===== config.mk =====
export PLATFORM = asap7
export DESIGN_NAME = dla_reset_release_sequencer
export DESIGN_NICKNAME = d
export VERILOG_FILES = /design/src/rtl/dla_reset_seq_pkg.sv /design/src/rtl/dla_reset_release_sync.sv /design/src/rtl/dla_reset_release_sequencer.sv
export SDC_FILE = /design/constraint.sdc
export NUM_CORES = 1
export LEC_CHECK = 0
export BUFFER_PORTS_ARGS = -buffer_cell BUFx2_ASAP7_75t_R
export CORE_MARGIN = 1.2
export CORE_UTILIZATION = 40
export CORNER = TC
export DETAILED_ROUTE_END_ITERATION = 8
export PLACE_DENSITY = 0.65
export RECOVER_POWER = 25
export SLEW_MARGIN = 20
export SYNTH_ARGS = -nofsm -noshare
export SYNTH_HDL_FRONTEND = slang
export SYNTH_SLANG_ARGS = --single-unit

===== constraint.sdc =====
# times in ps, capacitances in fF
create_clock -name clk -period 310 [get_ports clk]
set_clock_uncertainty 20 [all_clocks]
set_input_delay 46.5 -clock clk [delete_from_list [all_inputs] [get_ports clk]]
set_output_delay 46.5 -clock clk [all_outputs]
set_load 10 [all_outputs]

===== src/rtl/dla_reset_seq_pkg.sv =====
// Shared types and helpers for the per-domain reset release sequencer.
package dla_reset_seq_pkg;

  typedef enum logic [1:0] {
    S_SYNC,
    S_RELEASE,
    S_RUN,
    S_SOFT_HOLD
  } reset_seq_state_t;

  // Legal parameter set: at least one stage, non-zero gaps, two-flop minimum synchronizer.
  function automatic bit seq_params_ok(input int num_stages, input int gap, input int sync_depth,
                                       input int hold, input int cnt_width);
    return (num_stages >= 1) && (gap >= 1) && (sync_depth >= 2) && (hold >= 1) && (cnt_width >= 1);
  endfunction

  function automatic int max2(input int a, input int b);
    return (a > b) ? a : b;
  endfunction

endpackage


===== src/rtl/dla_reset_release_sync.sv =====
// Async-assert / sync-deassert reset synchronizer: o_sync rises SYNC_DEPTH edges after rst drops.
module dla_reset_release_sync #(
  parameter int SYNC_DEPTH = 3
) (
  input  logic clk,
  input  logic rst,
  output logic o_sync
);

  (* ASYNC_REG = "TRUE" *) logic [SYNC_DEPTH-1:0] sync_q;
  logic [SYNC_DEPTH-1:0] sync_d;

  // Shift a constant 1 in from the bottom of the chain.
  always_comb begin
    sync_d = {sync_q[SYNC_DEPTH-2:0], 1'b1};
  end

  // Chain flops clear immediately on rst.
  always_ff @(posedge clk or posedge rst) begin
    if (rst) sync_q <= '0;
    else     sync_q <= sync_d;
  end

  assign o_sync = sync_q[SYNC_DEPTH-1];

endmodule


===== src/rtl/dla_reset_release_sequencer.sv =====
// Per-domain reset sequencer: synchronizes platform reset release, releases stage resets
// in order with a fixed gap, reports done, and services a req/ack soft reset.
module dla_reset_release_sequencer
  import dla_reset_seq_pkg::*;
#(
  parameter int NUM_STAGES       = 4,
  parameter int STAGE_GAP_CYCLES = 16,
  parameter int SYNC_DEPTH       = 3,
  parameter int SOFT_HOLD_CYCLES = 32,
  parameter int CNT_WIDTH        = 8
) (
  input  logic                  clk,
  input  logic                  i_reset,
  input  logic                  i_soft_reset_req,
  output logic                  o_soft_reset_ack,
  output logic [NUM_STAGES-1:0] o_resetn_stage,
  output logic                  o_done,
  output logic [CNT_WIDTH-1:0]  o_soft_reset_count
);

  localparam int GW = $clog2(max2(STAGE_GAP_CYCLES, SOFT_HOLD_CYCLES) + 1);
  localparam int IW = $clog2(NUM_STAGES + 1);

  if (!seq_params_ok(NUM_STAGES, STAGE_GAP_CYCLES, SYNC_DEPTH, SOFT_HOLD_CYCLES, CNT_WIDTH)) begin : g_bad_params
    $error("dla_reset_release_sequencer: illegal parameter set");
  end

  logic sync_out;

  dla_reset_release_sync #(.SYNC_DEPTH(SYNC_DEPTH)) u_sync (
    .clk    (clk),
    .rst    (i_reset),
    .o_sync (sync_out)
  );

  reset_seq_state_t      state_q, state_d;
  logic [GW-1:0]         cnt_q, cnt_d, cnt_inc;
  logic [IW-1:0]         idx_q, idx_d;
  logic [NUM_STAGES-1:0] stage_q, stage_d;
  logic                  done_q, done_d;
  logic                  ack_q, ack_d;
  logic [CNT_WIDTH-1:0]  count_q, count_d;
  logic                  step;

  // Next-state logic. The cycle in which the synchronizer output is first seen already
  // counts as the first gap cycle, so stage 0 lands SYNC_DEPTH+GAP edges after release.
  always_comb begin
    state_d = state_q;
    cnt_d   = cnt_q;
    idx_d   = idx_q;
    stage_d = stage_q;
    done_d  = done_q;
    ack_d   = 1'b0;
    count_d = count_q;
    cnt_inc = cnt_q + 1'b1;
    step    = 1'b0;

    case (state_q)
      S_SYNC:      step = sync_out;
      S_RELEASE:   step = 1'b1;
      S_RUN: begin
        if (i_soft_reset_req) begin
          ack_d   = 1'b1;
          stage_d = '0;
          done_d  = 1'b0;
          cnt_d   = '0;
          state_d = S_SOFT_HOLD;
          if (!(&count_q)) count_d = count_q + 1'b1;
        end
      end
      S_SOFT_HOLD: begin
        if (cnt_inc == GW'(SOFT_HOLD_CYCLES)) begin
          cnt_d   = '0;
          idx_d   = '0;
          state_d = S_RELEASE;
        end else begin
          cnt_d = cnt_inc;
        end
      end
      default:     state_d = S_SYNC;
    endcase

    // One release-gap tick: release the next stage, or finish after the trailing gap.
    if (step) begin
      state_d = S_RELEASE;
      if (cnt_inc == GW'(STAGE_GAP_CYCLES)) begin
        cnt_d = '0;
        if (idx_q == IW'(NUM_STAGES)) begin
          done_d  = 1'b1;
          state_d = S_RUN;
        end else begin
          for (int k = 0; k < NUM_STAGES; k++) begin
            if (idx_q == IW'(k)) stage_d[k] = 1'b1;
          end
          idx_d = idx_q + 1'b1;
        end
      end else begin
        cnt_d = cnt_inc;
      end
    end
  end

  // All sequencer state; i_reset clears everything asynchronously.
  always_ff @(posedge clk or posedge i_reset) begin
    if (i_reset) begin
      state_q <= S_SYNC;
      cnt_q   <= '0;
      idx_q   <= '0;
      stage_q <= '0;
      done_q  <= 1'b0;
      ack_q   <= 1'b0;
      count_q <= '0;
    end else begin
      state_q <= state_d;
      cnt_q   <= cnt_d;
      idx_q   <= idx_d;
      stage_q <= stage_d;
      done_q  <= done_d;
      ack_q   <= ack_d;
      count_q <= count_d;
    end
  end

  assign o_resetn_stage     = stage_q;
  assign o_done             = done_q;
  assign o_soft_reset_ack   = ack_q;
  assign o_soft_reset_count = count_q;

endmodule

==> metrics.cfg <==
[status]
outcome = complete, no violations

[synth]
synth_area_leaders = DFFASRHQNx1 (54%), INVx1 (5.7%), AND2x2 (3.5%), AO21x1 (3.5%), OA21x2 (3.1%)
yosysWarnings = 1
yosysMostFrequentCell = DFFASRHQNx1
netlist-cell-type-count = 29
syn_area_um2 = 19.8
synth-main-ff-cell = DFFASRHQNx1
synth_common_cells = DFFASRHQNx1 (28), INVx1 (26), AND2x2 (8), AO21x1 (8), OA21x2 (6)
seq_area_frac_synth_pct = 53.6
yosys_register_bits = 28
avgSynthCellArea_um2 = 0.152
synth_top_area_share_pct = 53.6
synthArstFlopShare_pct = 100
synthCells = 130
yosysTopAreaCell = DFFASRHQNx1

[routing]
routed_wl_um = 317
dr.pass1.iters = 2
drtIter0Drc = 36
dr_total_vias = 1304
post_drt_wl_per_cell_um = 1.37
drtAntennaViolNets = 0
drc_errors = 0
avgViaCountPerCell = 5.62

[floorplan]
die_w_um = 9.43
start_util_pct = 42.1
die_area_um2 = 89.0
num_rows = 25
pin_count = 17
die_h_um = 9.43
core_um2 = 47.0

[place]
port_buffers = 16
gp_congestion = 0.501
placed_cells = 227
dp_hpwl_um = 251

[timing]
fmax_mhz = 3370
rsz0062_at_grt = false
period_minus_slack_ps = 296
worst_pin_slew_ps = 121
tns_ps = 0
fin_crit_sh_pct = 95.6
hold_violations = 0
final-setup-viol-count = 0
slew_headroom_pct = 62.1
slew_viol_final = 0

[clocking]
cts.sinks = 28
root_buffer = BUFx2
clock_path_buffers = 2
cts.repair.resized = 0
clk_latency_ps = 52
path_clk_slew_ps = 46
post-cts-setup-buffers = 0
cts_buffers = 3
cts-htree-levels = 1
cts_tree = done

[setup_path]
arrival_ps = 314
worstSetupPathType = register to register
max_stage_delay_ps = 81
end_kind = register
path_buf_inv = 0
cp_max_fo = 4
critPathRequiredTime_ps = 328
cpMaxStageDelayCell = DFFASRHQNx1
crit_family = simple AND/OR/NAND/NOR gates
critPathLaunchType = register
path_cells = OR4x1 > OR5x1 > NAND2x1 > OR3x1 > XNOR2x1

[global_routing]
grt_pass1_wl_um = 547
gr-total-overflow = 0
grt_pass1_vias = 1256
grt_max_degree = 16
track_usage_pct = 4.74

[pwr]
p_leak_uw = 0.0174
peakVddDrop_mv = 2.64
power_per_cell_area_nw_per_um2 = 13900

[layout]
n_fill_cell = 254
nets = 186
final_cells = 232
seq_area_um2 = 10.6
diodes = 0
drive_above_1_share_pct = 28.0
multi_input_area_um2 = 7.68
utilization_pct = 51.7
area.growth.synth_to_final_pct = 22.8

[hold_path]
hp-class = input port to asynchronous set/reset pin

[flow_run]
max_cap_viol_count = 0

## logic make-up (layout without fill, tap and decap cells)
group | count (synthesis) | count (layout) | share of synthesized area [%]
other cells | 1 | 29 | 0.221
simple gates | 38 | 38 | 18.4
compound gates | 28 | 28 | 15.4
flops | 28 | 28 | 53.6
xor+xnor | 6 | 6 | 5.01
buf+inv | 29 | 53 | 7.30
## worst reg2reg max path, delay by kind of cell, from the launching register on
kind | cells | stage delay (ps)
simple gates | 4 | 159
flops | 1 | 81
xor+xnor | 1 | 23
## routing by layer
metal	up-vias	part of all wire (%)	GRT usage, %	wire length [µm]
M6	0	0	0	0
M7	-	0	0	0
M5	0	2.8	1.53	9
M2	735	39	10.1	124
M3	49	52	9.80	165
M1	504	-	-	-
M4	16	5.4	1.56	17
## final timing paths
kind / start / to / slack (ps) / cells past startpoint
min in group clk: i_soft_reset_req / cnt_q[2] / 25 / 5
worst min-delay path: i_reset / idx_q[0] / 10 / 3
worst min register to register: u_sync.sync_q[0] / u_sync.sync_q[1] / 25 / 1
worst max register to register: o_soft_reset_count[1] / o_soft_reset_count[5] / 14 / 5
max in group asynchronous: i_reset / o_soft_reset_count[7] / 164 / 4
worst max-delay path: o_soft_reset_count[1] / o_soft_reset_count[5] / 14 / 5
## cells in the final DEF, fill, tap and decap left out
cell,count
BUFx2,21
AO22x1,2
OR2x2,3
AND3x1,5
OR4x2,1
BUFx8,1
OR4x1,5
AOI221x1,1
AND5x1,3
OA21x2,6
XOR2x2,1
AND2x2,8
AO32x1,3
XNOR2x1,2
NOR3x1,1
INVx1,26
OR5x1,1
AOI21x1,2
AO21x2,1
BUFx3,4
DFFASRHQNx1,28
OAI21x1,5
NOR2x1,1
INVx3,1
NAND2x1,5
XNOR2x2,3
OR3x1,4
TIEHIx1,29
AO21x1,8
OR2x4,1
## layout make-up
class / count / area share (%)
Tap cell: 50 / 6.00
Tie cell: 29 / 5.22
Clock buffer: 4 / 1.62
Inverter: 27 / 4.98
Multi-Input combinational cell: 72 / 31.6
Sequential cell: 28 / 43.7
Timing Repair Buffer: 22 / 6.84
## metrics by stage
step                      setup slack (ps)  hold slack (ps)  total power, µW  area, µm²
after global placement                21.6             27.1              288       23.8
final                                 13.6             9.94              338       24.3
after CTS                             15.0             11.2              340       24.3
after detailed placement              14.5             27.7              290       23.8
after floorplan                       24.7             26.6              263       21.0
after global routing                  6.95             13.8              351       24.3
## registers in the layout, summed over array words and instances (netlist names)
register	count
o_resetn_stage	4
o_soft_reset_count	8
idx_q	3
o_soft_reset_ack	1
state_q	2
cnt_q	6
u_sync.sync_q	3
o_done	1
## where the power goes
part / total (µW) / switching, µW / internal, µW
clock network: 51.8 / 30.9 / 20.9
registers: 147 / 21.5 / 126
logic: 139 / 76.4 / 63.0
total: 338 / 129 / 210
## what timing repair did
| action | 4_1_cts | 5_1_grt |
|---|---|---|
| setup endpoints to repair | 0 | 0 |
| hold buffers | 1 | 0 |
| endpoints found under the hold margin | 13 | 0 |
Power figures use the tool's default switching activity.
